## src/rtl/seg7_display.sv

```systemverilog
// Multi-digit seven-segment display controller.
// Accepts a binary value over valid/ready, converts it to BCD with a
// sequential double-dabble engine (decimal mode) or passes nibbles through
// (hex mode), then registers an active-low segment image for every digit.
// Supports leading-zero blanking and a dash pattern on decimal overflow.
module seg7_display #(
    parameter int NUM_DIGITS = 6,
    parameter int VALUE_W    = 20
) (
    input  logic                    clk,
    input  logic                    reset_n,
    input  logic [VALUE_W-1:0]      in_value,
    input  logic                    in_hex,
    input  logic                    in_blank_lz,
    input  logic                    in_valid,
    output logic                    in_ready,
    output logic [7*NUM_DIGITS-1:0] leds,
    output logic                    busy
);

    // Each 3 input bits produce less than one decimal digit, so ceil(VALUE_W/3)
    // BCD digits always hold the full conversion without truncation.
    localparam int GUARD_DIGITS = (VALUE_W + 2) / 3;
    localparam int BCD_DIGITS   = (NUM_DIGITS > GUARD_DIGITS) ? NUM_DIGITS : GUARD_DIGITS;
    localparam int BCD_W        = 4 * BCD_DIGITS;
    localparam int HEX_W        = 4 * NUM_DIGITS;
    localparam int PAD_W        = (VALUE_W > HEX_W) ? VALUE_W : HEX_W;
    localparam int CNT_W        = $clog2(VALUE_W + 1);

    localparam logic [6:0] SEG_BLANK = 7'b1111111;
    localparam logic [6:0] SEG_DASH  = 7'b0111111;

    function automatic logic [63:0] pow10_minus1(input int n);
        logic [63:0] p;
        p = 64'd1;
        for (int i = 0; i < n; i++) p = p * 64'd10;
        return p - 64'd1;
    endfunction

    // Largest decimal value that fits the display, and largest input value.
    localparam logic [63:0] DEC_LIMIT    = pow10_minus1(NUM_DIGITS);
    localparam logic [63:0] IN_MAX       = (VALUE_W >= 64) ? '1 : ((64'd1 << VALUE_W) - 64'd1);
    localparam bit          OVF_POSSIBLE = IN_MAX > DEC_LIMIT;

    function automatic logic [6:0] glyph(input logic [3:0] d);
        case (d)
            4'h0: glyph = 7'b1000000;
            4'h1: glyph = 7'b1111001;
            4'h2: glyph = 7'b0100100;
            4'h3: glyph = 7'b0110000;
            4'h4: glyph = 7'b0011001;
            4'h5: glyph = 7'b0010010;
            4'h6: glyph = 7'b0000010;
            4'h7: glyph = 7'b1111000;
            4'h8: glyph = 7'b0000000;
            4'h9: glyph = 7'b0010000;
            4'hA: glyph = 7'b0001000;
            4'hB: glyph = 7'b0000011;
            4'hC: glyph = 7'b1000110;
            4'hD: glyph = 7'b0100001;
            4'hE: glyph = 7'b0000110;
            default: glyph = 7'b0001110;
        endcase
    endfunction

    typedef enum logic [1:0] {IDLE, CONVERT, LOAD} state_t;

    state_t                  state;
    logic                    ready_q;
    logic [7*NUM_DIGITS-1:0] leds_q;
    logic [BCD_W-1:0]        bcd_q;
    logic [VALUE_W-1:0]      shift_q;
    logic [CNT_W-1:0]        cnt_q;
    logic                    ovf_q;
    logic                    hex_q;
    logic                    blank_q;

    logic                    ovf_next;
    logic [BCD_W-1:0]        bcd_adj;
    logic [PAD_W-1:0]        val_ext;
    logic [3:0]              digit [NUM_DIGITS];
    logic [7*NUM_DIGITS-1:0] image;

    // Overflow is only checkable when the input range exceeds the display range.
    generate
        if (OVF_POSSIBLE) begin : g_ovf
            assign ovf_next = 64'(in_value) > DEC_LIMIT;
        end else begin : g_no_ovf
            assign ovf_next = 1'b0;
        end
    endgenerate

    // Double-dabble correction: every BCD nibble >= 5 gets +3 before the shift.
    always_comb begin
        bcd_adj = bcd_q;
        for (int d = 0; d < BCD_DIGITS; d++) begin
            if (bcd_q[4*d +: 4] >= 4'd5) bcd_adj[4*d +: 4] = bcd_q[4*d +: 4] + 4'd3;
        end
    end

    // In hex mode the shift register holds the latched value; nibbles past VALUE_W read 0.
    assign val_ext = PAD_W'(shift_q);

    // Select the digit source for the current mode.
    always_comb begin
        for (int i = 0; i < NUM_DIGITS; i++) begin
            digit[i] = hex_q ? val_ext[4*i +: 4] : bcd_q[4*i +: 4];
        end
    end

    // Build the segment image, scanning from the top digit to track leading zeros.
    always_comb begin
        // NOTE: every variable assigned here gets a default first so no latch is inferred.
        logic lead;
        image = '0;
        lead  = 1'b1;
        for (int i = NUM_DIGITS - 1; i >= 0; i--) begin
            if (digit[i] != 4'd0) lead = 1'b0;
            if (ovf_q && !hex_q)                image[7*i +: 7] = SEG_DASH;
            else if (blank_q && lead && i != 0) image[7*i +: 7] = SEG_BLANK;
            else                                image[7*i +: 7] = glyph(digit[i]);
        end
    end

    // Control FSM plus conversion datapath; all outputs come straight from flops.
    always_ff @(posedge clk or negedge reset_n) begin
        // NOTE: sequential state uses non-blocking assignments so every flop samples pre-edge values.
        if (!reset_n) begin
            state   <= IDLE;
            ready_q <= 1'b1;
            leds_q  <= '1;
            bcd_q   <= '0;
            shift_q <= '0;
            cnt_q   <= '0;
            ovf_q   <= 1'b0;
            hex_q   <= 1'b0;
            blank_q <= 1'b0;
        end else begin
            case (state)
                IDLE: begin
                    if (in_valid && ready_q) begin
                        hex_q   <= in_hex;
                        blank_q <= in_blank_lz;
                        shift_q <= in_value;
                        ready_q <= 1'b0;
                        if (in_hex) begin
                            ovf_q <= 1'b0;
                            state <= LOAD;
                        end else begin
                            ovf_q <= ovf_next;
                            bcd_q <= '0;
                            cnt_q <= CNT_W'(VALUE_W);
                            state <= CONVERT;
                        end
                    end
                end
                CONVERT: begin
                    {bcd_q, shift_q} <= {bcd_adj[BCD_W-2:0], shift_q, 1'b0};
                    cnt_q            <= cnt_q - CNT_W'(1);
                    if (cnt_q == CNT_W'(1)) state <= LOAD;
                end
                LOAD: begin
                    leds_q  <= image;
                    ready_q <= 1'b1;
                    state   <= IDLE;
                end
                default: begin
                    state   <= IDLE;
                    ready_q <= 1'b1;
                end
            endcase
        end
    end

    assign in_ready = ready_q;
    assign busy     = ~ready_q;
    assign leds     = leds_q;

endmodule

```

## config.mk

```make
export PLATFORM = ihp-sg13g2
export DESIGN_NAME = seg7_display
export DESIGN_NICKNAME = d
export VERILOG_FILES = /design/src/rtl/seg7_display.sv
export SDC_FILE = /design/constraint.sdc
export NUM_CORES = 1
export LEC_CHECK = 0
export BUFFER_PORTS_ARGS = -buffer_cell sg13g2_buf_4
export CORE_MARGIN = 22
export CORE_UTILIZATION = 55
export DETAILED_ROUTE_END_ITERATION = 8
export PLACE_DENSITY = 0.77
export REMOVE_ABC_BUFFERS = 1
export SYNTH_ARGS = -nofsm -noshare
export SYNTH_HDL_FRONTEND = slang
export SYNTH_SLANG_ARGS = --single-unit
```

## constraint.sdc

```tcl
create_clock -name clk -period 2.33 [get_ports clk]
set_input_delay 0.3495 -clock clk [delete_from_list [all_inputs] [get_ports clk]]
set_output_delay 0.3495 -clock clk [all_outputs]
set_load 0.01 [all_outputs]
```

* Yosys cells after proc, flatten, opt, wreduce, memory -nomap -nowiden
Memory sizes are Yosys's and may differ from the RTL's. Cells that the tools add are included.
Cells by class: add/sub/neg operators 8, order comparisons 8, bitwise operators 2, equal/unequal tests 6, reduce and logical (&&, ||, !) cells 20, mux-type cells 44
Operator list (count):
- 7-bit 2-to-1 mux | 11
- 28-bit 2-to-1 mux | 2
- 28-bit case mux with 2 select lines | 1
- 4-bit 2-to-1 mux | 12
- 20-bit case mux with 2 select lines | 1
- 4-bit by 3-bit greater-or-equal comparator with 1-bit output (second input constant) | 7
- 4-bit by 2-bit adder with 4-bit output (second input constant) | 6
- 20-bit greater-than comparator (second input constant) | 1
- 20-bit 2-to-1 mux | 1
- 4-bit nonzero test | 5
- 5-bit 2-to-1 mux | 2
- 5-bit case mux with 2 select lines | 1
- 2-bit AND reduction | 4
- 1-bit logical AND | 7
- 1-bit 2-to-1 mux | 7
- 2-bit 2-to-1 mux | 3
- 2-bit != test (second input constant) | 3
- 5-bit by 1-bit equality test with 1-bit output (second input constant) | 1
- 5-bit by 1-bit subtractor with 5-bit output (second input constant) | 1
- 2-bit case mux with 2 select lines | 1
- 3-bit by 2-bit adder with 3-bit output (second input constant) | 1
- 3-bit 2-to-1 mux | 1
- 3-bit AND reduction | 1
- 2-bit by 1-bit equality test with 1-bit output (second input constant) | 1
- 6 further kinds | 7
Storage, ports and cells: bits of input ports 25, memory bits (read-only) 672, bits in registers 101, memories 6
Memory list:
- (name not given) | depth 16, width 7, read ports 1, clocked after memory_dff 0, wr ports 0, line 46 | case (d)
- (name not given) | depth 16, width 7, read ports 1, clocked after memory_dff 0, wr ports 0, line 46
- (name not given) | depth 16, width 7, read ports 1, clocked after memory_dff 0, wr ports 0, line 46
- (name not given) | depth 16, width 7, read ports 1, clocked after memory_dff 0, wr ports 0, line 46
- (name not given) | depth 16, width 7, read ports 1, clocked after memory_dff 0, wr ports 0, line 46
- (name not given) | depth 16, width 7, read ports 1, clocked after memory_dff 0, wr ports 0, line 46

* Logic depth before layout (Yosys ltp)
Gate-level depths: netlist of run 1.
depth after elaboration 10, mapped depth 9

* Worst setup path after synthesis of run 1
OpenSTA, ideal clock, no wires.
kind reg2reg, start point register hex_q, end point register leds_q[10] (netlist: leds[10]), library setup time 0.121 ns, stages on the path, launching flop included 10, slack 1.103 ns, period minus slack after synthesis 1.227 ns, data arrival time 1.106 ns, path through dfrbpq_1 > buf_8 > mux2_1 > buf_2 > or2_1 > buf_1 > a221oi_1 > a21o_2 > buf_8 > o21ai_1
Between the ends: longest elaborated chain between the ends 10, elaborated cells on any way between the ends 21, those cells by class mux (12); reduce/logical (8); memory (1)
RTL lines:
- start: declaration | line 75 | logic hex_q;
- start signal: assignment | line 142 | hex_q <= in_hex;
- 4-bit 2-to-1 mux | line 107 | digit[i] = hex_q ? val_ext[4*i +: 4] : bcd_q[4*i +: 4];
- 4-bit nonzero test | line 118 | if (digit[i] != 4'd0) lead = 1'b0;
- 1-bit 2-to-1 mux (5 in series) | line 118
- 1-bit logical AND | line 120 | else if (blank_q && lead && i != 0) image[7*i +: 7] = SEG_BLANK;
- 7-bit 2-to-1 mux | line 120
- 7-bit 2-to-1 mux * | line 119 | if (ovf_q && !hex_q) image[7*i +: 7] = SEG_DASH;
- end signal: assignment | line 163 | leds_q <= image;
- end: declaration | line 70 | logic [7*NUM_DIGITS-1:0] leds_q;
Mark *: on every way between the ends. The rest lies on a longest branch, timed or not. A chain may end at the register's enable or synchronous reset.

* Worst setup path in the final report of run 1
start point register hex_q, end point register leds_q[12] (netlist: leds[12])
The elaborated chain is that of the path after synthesis.

==> impl_metrics.env, run 1 <==
export IMPL_status="finished, violations left"
export IMPL_violations="fanout limit"
export IMPL_fillers=1003
export IMPL_crit_path_start_kind="flop"
export IMPL_drv_fanout=1
export IMPL_yosysMostFrequentCell="dfrbpq_1"
export IMPL_min_path_type="in -> reg"
export IMPL_ys_seq_area_share_pct=43.5
export IMPL_setup_ws_ps=601
export IMPL_cts_tree="done"
export IMPL_worst_path_most_repeated_cell="buf_1"
export IMPL_grt_overflow_total=0
export IMPL_design_portCount=69
export IMPL_nWellTaps=0
export IMPL_viasPerCell=6.48
export IMPL_total_power_mw=9.26
export IMPL_postCtsSetupBuffers=0
export IMPL_period_needed_ps=1730
export IMPL_drt_wirelength_per_cell_um=24.7
export IMPL_timing_hold_violations_final=0
export IMPL_antenna_cells=0
export IMPL_grt_pass1_wl_um=33900
export IMPL_htree_num_levels=4
export IMPL_setup_viol_count_final=0
export IMPL_cts_hold_buffers=0
export IMPL_rrSetupSlack_ps=600
export IMPL_finalNonFillerCells=861
export IMPL_slowest_stage="buf_1"
export IMPL_core_area_um2=19700
export IMPL_crit_family="buffers and inverters"
export IMPL_gp_congestion=0.503
export IMPL_drt_iter0_drc=374
export IMPL_synth_top_area_share_pct=43.5
export IMPL_crit_path_end_kind="flop"
export IMPL_crit_required_ps=2510
export IMPL_reg2reg_depth=8
export IMPL_initial_utilization_pct=55.6
export IMPL_num_vias=5583
export IMPL_hold_depth=3
export IMPL_synth_top_cells_by_count="dfrbpq_1 (97), o21ai_1 (88), a21oi_1 (75), inv_1 (75), nand2_1 (60)"
export IMPL_grt_max_degree=17
export IMPL_seq_area_um2=4750
export IMPL_synth_area_per_cell_um2=14.3
export IMPL_clk_latency_ps=310
export IMPL_p_leak_nw=527
export IMPL_power_density_nw_per_um2=735
export IMPL_critPathKind="reg -> reg"
export IMPL_grt_pass1_vias=5312
export IMPL_vdd_ir_drop_worst_uv=5490
export IMPL_hold_end="shift_q[0]"
export IMPL_place_area_um2=11800
export IMPL_place_port_buffers=68
export IMPL_synth_top_cell_by_area="dfrbpq_1"
export IMPL_chipWidth_um=185
export IMPL_drt_pass1_iterations=4
export IMPL_ys_types=31
export IMPL_dp_slack_ps=650
export IMPL_path_clk_slew_ps=30
export IMPL_multi_input_area_um2=5110
export IMPL_slew_viol_final=0
export IMPL_clock_path_buffers=2
export IMPL_clock_skew_ps=12.6
export IMPL_area_delta_synth_final_pct=15.2
export IMPL_rows=37
export IMPL_wl_um=21300
export IMPL_min_period_over_period_pct=74.2
export IMPL_synthFlopType="dfrbpq_1"
export IMPL_slowest_delay_ps=270
export IMPL_r2r_end="leds[12]"
export IMPL_grt_antenna_before_repair=0
export IMPL_cp_buffers_inverters=3
export IMPL_cts_buffers=17
export IMPL_cts_resized=0
export IMPL_timing_rr_start="hex_q"
export IMPL_yosys_warnings=1
export IMPL_clock_sinks=97
export IMPL_ys_top_cells_by_area="dfrbpq_1 (43%), o21ai_1 (7.3%), a21oi_1 (6.2%), mux2_1 (4.6%), nand2_1 (4.0%)"
export IMPL_dp_cells=829
export IMPL_drtAntennaViolNets=0
export IMPL_chipHeight_um=185
export IMPL_crit_fanout=8
export IMPL_rsz0062_at_grt="false"
export IMPL_maxCapViolCount=0
export IMPL_fmax_ghz=0.578
export IMPL_finalSetupTns_ps=0
export IMPL_hold_start="in_value[0]"
export IMPL_syn_inst=763
export IMPL_cp_cell_sequence="buf_1 -> buf_1 -> mux2_1 -> buf_1 -> nor2_1 -> and2_1 -> a21o_2 -> o21ai_1"
export IMPL_cp_arrival_ps=1910
export IMPL_syn_area_um2=10900
export IMPL_fp_dieArea_um2=34200
export IMPL_cts_root_buf="buf_8"
export IMPL_slew_limit_headroom_pct=84.7
export IMPL_worst_slew_pin_slew_ps=383
export IMPL_fin_nets=873
export IMPL_dp_hpwl_um=16600
export IMPL_post_route_drc_count=0
export IMPL_grt_usage_pct=8.47
export IMPL_post_route_cell_area_um2=12600
export IMPL_ys_ff_latch=97
export IMPL_drive_above_1_share_pct=10.5
per-layer routing:
layer | part of all wire (%) | GRT usage, % | up-vias | routed length, um
Metal1 | - | - | 2819 | -
Metal3 | 42 | 12.4 | 198 | 8940
Metal4 | 4.8 | 0.0799 | 5 | 1030
Metal5 | 0.14 | 0 | - | 29
Metal2 | 53 | 22.7 | 2561 | 11300
worst register-to-register path, stage by stage, from the launching register on:
cell      delay, ps
dfrbpq_1        250
buf_1           200
buf_1           270
mux2_1          260
buf_1           140
nor2_1          140
and2_1          120
a21o_2          140
o21ai_1          80
stage by stage:
stage | utilization [%] | hold slack (ps)
global route | 64.1 | 235
CTS | 64.1 | 214
detailed placement | 59.8 | 277
global placement | 59.8 | 274
floorplan | - | 262
finish | 64.1 | 231
sequential cells by signal, summed over array words and instances, names as in the netlist:
signal,flops
leds,42
bcd_q,24
shift_q,20
cnt_q,5
state,2
blank_q,1
hex_q,1
in_ready,1
ovf_q,1
power by group:
group,internal (mW),switching (mW),total (mW)
Sequential,3.34,0.426,3.76
Combinational,1.76,2.16,3.92
Clock,1.05,0.530,1.58
Total,6.14,3.11,9.26
kinds of logic after synthesis:
| logic type | synth area share [%] |
|---|---|
| AND/OR/NAND/NOR | 20.0 |
| XOR/XNOR | 2.12 |
| AO/OA/AOI/OAI | 19.9 |
| flip-flops | 43.5 |
| buffers and inverters | 9.86 |
| multiplexers | 4.65 |
worst max-delay path by stage:
stage	from	cells after the start	endpoint	slack, ps
finish	hex_q	8	leds[12]	600
global route	hex_q	8	leds[12]	450
CTS	hex_q	8	leds[12]	620
detailed placement	hex_q	8	leds[12]	650
global placement	hex_q	7	leds[12]	700
floorplan	state[1]	5	leds[22]	290
cells in the final DEF (no fill, tap or decap):
cell and instances:
nor4_2 2, a21o_1 20, mux2_1 28, inv_1 90, nand2b_1 31, buf_4 68, buf_8 1, a22oi_1 25
nand3_1 20, and2_1 29, a21o_2 1, nor3_1 13, dfrbpq_1 97, a221oi_1 11, buf_16 16, and3_1 1
nand2_1 60, nor2b_1 16, or2_1 9, or4_1 1, xnor2_1 8, or3_1 4, o21ai_1 88, nor4_1 8
nand3b_1 4, nand4_1 4, xor2_1 8, buf_2 2, nor2_1 52, buf_1 69, a21oi_1 75
layout make-up:
class                   count  share of cell area, %
inverters                  75                   3.24
flip-flops and latches     97                   37.7
repair buffers            139                   11.9
clock inverters            15                  0.648
multi-input cells         518                   40.5
clock buffers              17                   5.95
(Power assumes the default switching activity.)
==> run 2, diff against run 1 <==
==> constraint.sdc (replaced) <==
create_clock -name clk -period 1.6 [get_ports clk]
set_input_delay 0.24 -clock clk [delete_from_list [all_inputs] [get_ports clk]]
set_output_delay 0.24 -clock clk [all_outputs]
set_load 0.01 [all_outputs]
==> run 2 against run 1 <==
Compared with the run above:
- the run still ends with fanout limit unresolved
- critical path depth fell by 1
- combinational power rose by 51%
- first-iteration DRC count fell by 5.3%
- die area did not move
- largest cell class unchanged
==> impl_metrics.env, run 2 (synthesis results as in run 1) <==
export IMPL_fp_dieArea_um2=34200
export IMPL_rsz0062_at_grt="false"
export IMPL_drt_pass1_iterations=4
export IMPL_finalSetupTns_ps=0
export IMPL_timing_rr_start="hex_q"
export IMPL_crit_fanout=8
export IMPL_grt_max_degree=17
export IMPL_rows=37
export IMPL_worst_slew_pin_slew_ps=366
export IMPL_nWellTaps=0
export IMPL_seqPwrFrac_pct=39.9
export IMPL_drt_wirelength_per_cell_um=24.3
export IMPL_clock_path_buffers=2
export IMPL_switching_share_pct=33.7
export IMPL_chipHeight_um=185
export IMPL_dp_hpwl_um=16900
export IMPL_timing_hold_violations_final=0
export IMPL_place_port_buffers=68
export IMPL_dp_slack_ps=132
export IMPL_cts_tree="done"
export IMPL_slew_limit_headroom_pct=85.4
export IMPL_violations="fanout limit"
export IMPL_rrSetupSlack_ps=130
export IMPL_internal_power_mw=9.05
export IMPL_cts_root_buf="buf_8"
export IMPL_slew_viol_final=0
export IMPL_drive_above_1_share_pct=10.6
export IMPL_setup_ws_ps=127
export IMPL_dp_cells=852
export IMPL_crit_path_end_kind="flop"
export IMPL_drt_iter0_drc=354
export IMPL_core_area_um2=19700
export IMPL_post_route_drc_count=0
export IMPL_clk_latency_ps=300
export IMPL_setup_viol_count_final=0
export IMPL_whs_ps=115
export IMPL_grt_overflow_total=0
export IMPL_clock_skew_ps=12.3
export IMPL_wl_um=21500
export IMPL_maxCapViolCount=0
export IMPL_fillers=995
export IMPL_r2r_end="leds[7]"
export IMPL_multi_input_area_um2=5120
export IMPL_drtAntennaViolNets=0
export IMPL_path_clk_slew_ps=30
export IMPL_antenna_cells=0
export IMPL_drv_fanout=1
export IMPL_cts_buffers=17
export IMPL_largest_reg_flops=42
export IMPL_vdd_ir_drop_worst_uv=15900
export IMPL_p_comb_share_pct=43.4
export IMPL_endpoint="leds[7]"
export IMPL_crit_required_ps=1770
export IMPL_chipWidth_um=185
export IMPL_reg2reg_depth=7
export IMPL_fin_nets=896
export IMPL_p_leak_nw=513
export IMPL_post_route_cell_area_um2=12800
export IMPL_clock_sinks=97
export IMPL_startpoint="hex_q"
export IMPL_min_period_over_period_pct=92.1
export IMPL_gp_congestion=0.504
export IMPL_critPathKind="reg -> reg"
export IMPL_area_delta_synth_final_pct=17.1
export IMPL_seq_area_um2=4750
export IMPL_period_needed_ps=1470
export IMPL_grt_pass1_wl_um=34200
export IMPL_p_clk_share_pct=16.7
export IMPL_final_util_pct=65.1
export IMPL_htree_num_levels=4
export IMPL_num_vias=5545
export IMPL_grt_pass1_vias=5409
export IMPL_power_density_nw_per_um2=1070
export IMPL_total_power_mw=13.7
export IMPL_viasPerCell=6.27
export IMPL_initial_utilization_pct=55.6
export IMPL_switchingPower_mw=4.61
export IMPL_final_common_cell="dfrbpq_1"
export IMPL_fmax_ghz=0.679
export IMPL_place_area_um2=12000
export IMPL_status="finished, violations left"
export IMPL_crit_path_start_kind="flop"
export IMPL_grt_antenna_before_repair=0
export IMPL_grt_usage_pct=8.58
export IMPL_final_cell_mix="dfrbpq_1 (97), inv_1 (90), buf_1 (89), o21ai_1 (88), a21oi_1 (75)"
export IMPL_finalNonFillerCells=884
export IMPL_min_path_type="in -> reg"
export IMPL_cp_arrival_ps=1640
export IMPL_design_portCount=69
-- run 2: cell count changes in the layout (fill, tap and decap cells not counted) --
cell	previous run	this run
buf_2	2	3
buf_8	1	2
buf_1	69	89
nor4_2	2	3
nor4_1	8	7
buf_4	68	69
-- run 2: power groups by stage --
| stage | Clock, mW | Sequential (mW) | Combinational (mW) |
|---|---|---|---|
| after floorplan | 0 | 5.37 | 3.72 |
| after global placement | 0 | 5.42 | 5.61 |
| after detailed placement | 0 | 5.46 | 5.86 |
| after CTS | 2.31 | 5.44 | 5.91 |
| after global routing | 2.40 | 5.54 | 6.56 |
| final | 2.29 | 5.44 | 5.92 |
-- run 2: worst min-delay path by stage --
stage                            from  slack (ps)    endpoint  cells past startpoint
after CTS                 in_value[0]         100  shift_q[0]                      3
after detailed placement     leds[12]         280    leds[12]                      2
after global placement       leds[10]         270    leds[10]                      2
after global routing      in_value[0]          90  shift_q[0]                      3
final                     in_value[0]         110  shift_q[0]                      3
after floorplan              leds[17]         260    leds[17]                      2
-- run 2: routing by layer --
metal | vias to the layer above | track usage, % | wire (um)
Metal4 | 0 | 0.133 | 1030
Metal1 | 2854 | - | -
Metal2 | 2485 | 22.4 | 11300
Metal3 | 206 | 13.0 | 9170
Metal5 | - | 0 | 0
-- run 2: what timing repair did --
item | in CTS | in global routing
setup endpoints to repair | 0 | 6
hold buffers | 0 | 0
setup buffers | 0 | 0
resized for setup | 0 | 1
hold endpoints to repair | 0 | 0
-- run 2: layout make-up --
class                   instances  area share (%)
clock inverters                15           0.638
flip-flops and latches         97            37.1
repair buffers                162            13.3
multi-input cells             518            40.0
inverters                      75            3.19
clock buffers                  17            5.85
-- run 2: worst max-delay path: stages (launching register included) --
cell      delay [ps]
dfrbpq_1         260
buf_1            210
mux2_1           230
or2_1            130
a221oi_1         110
buf_1            150
a21o_2           170
o21ai_1           90
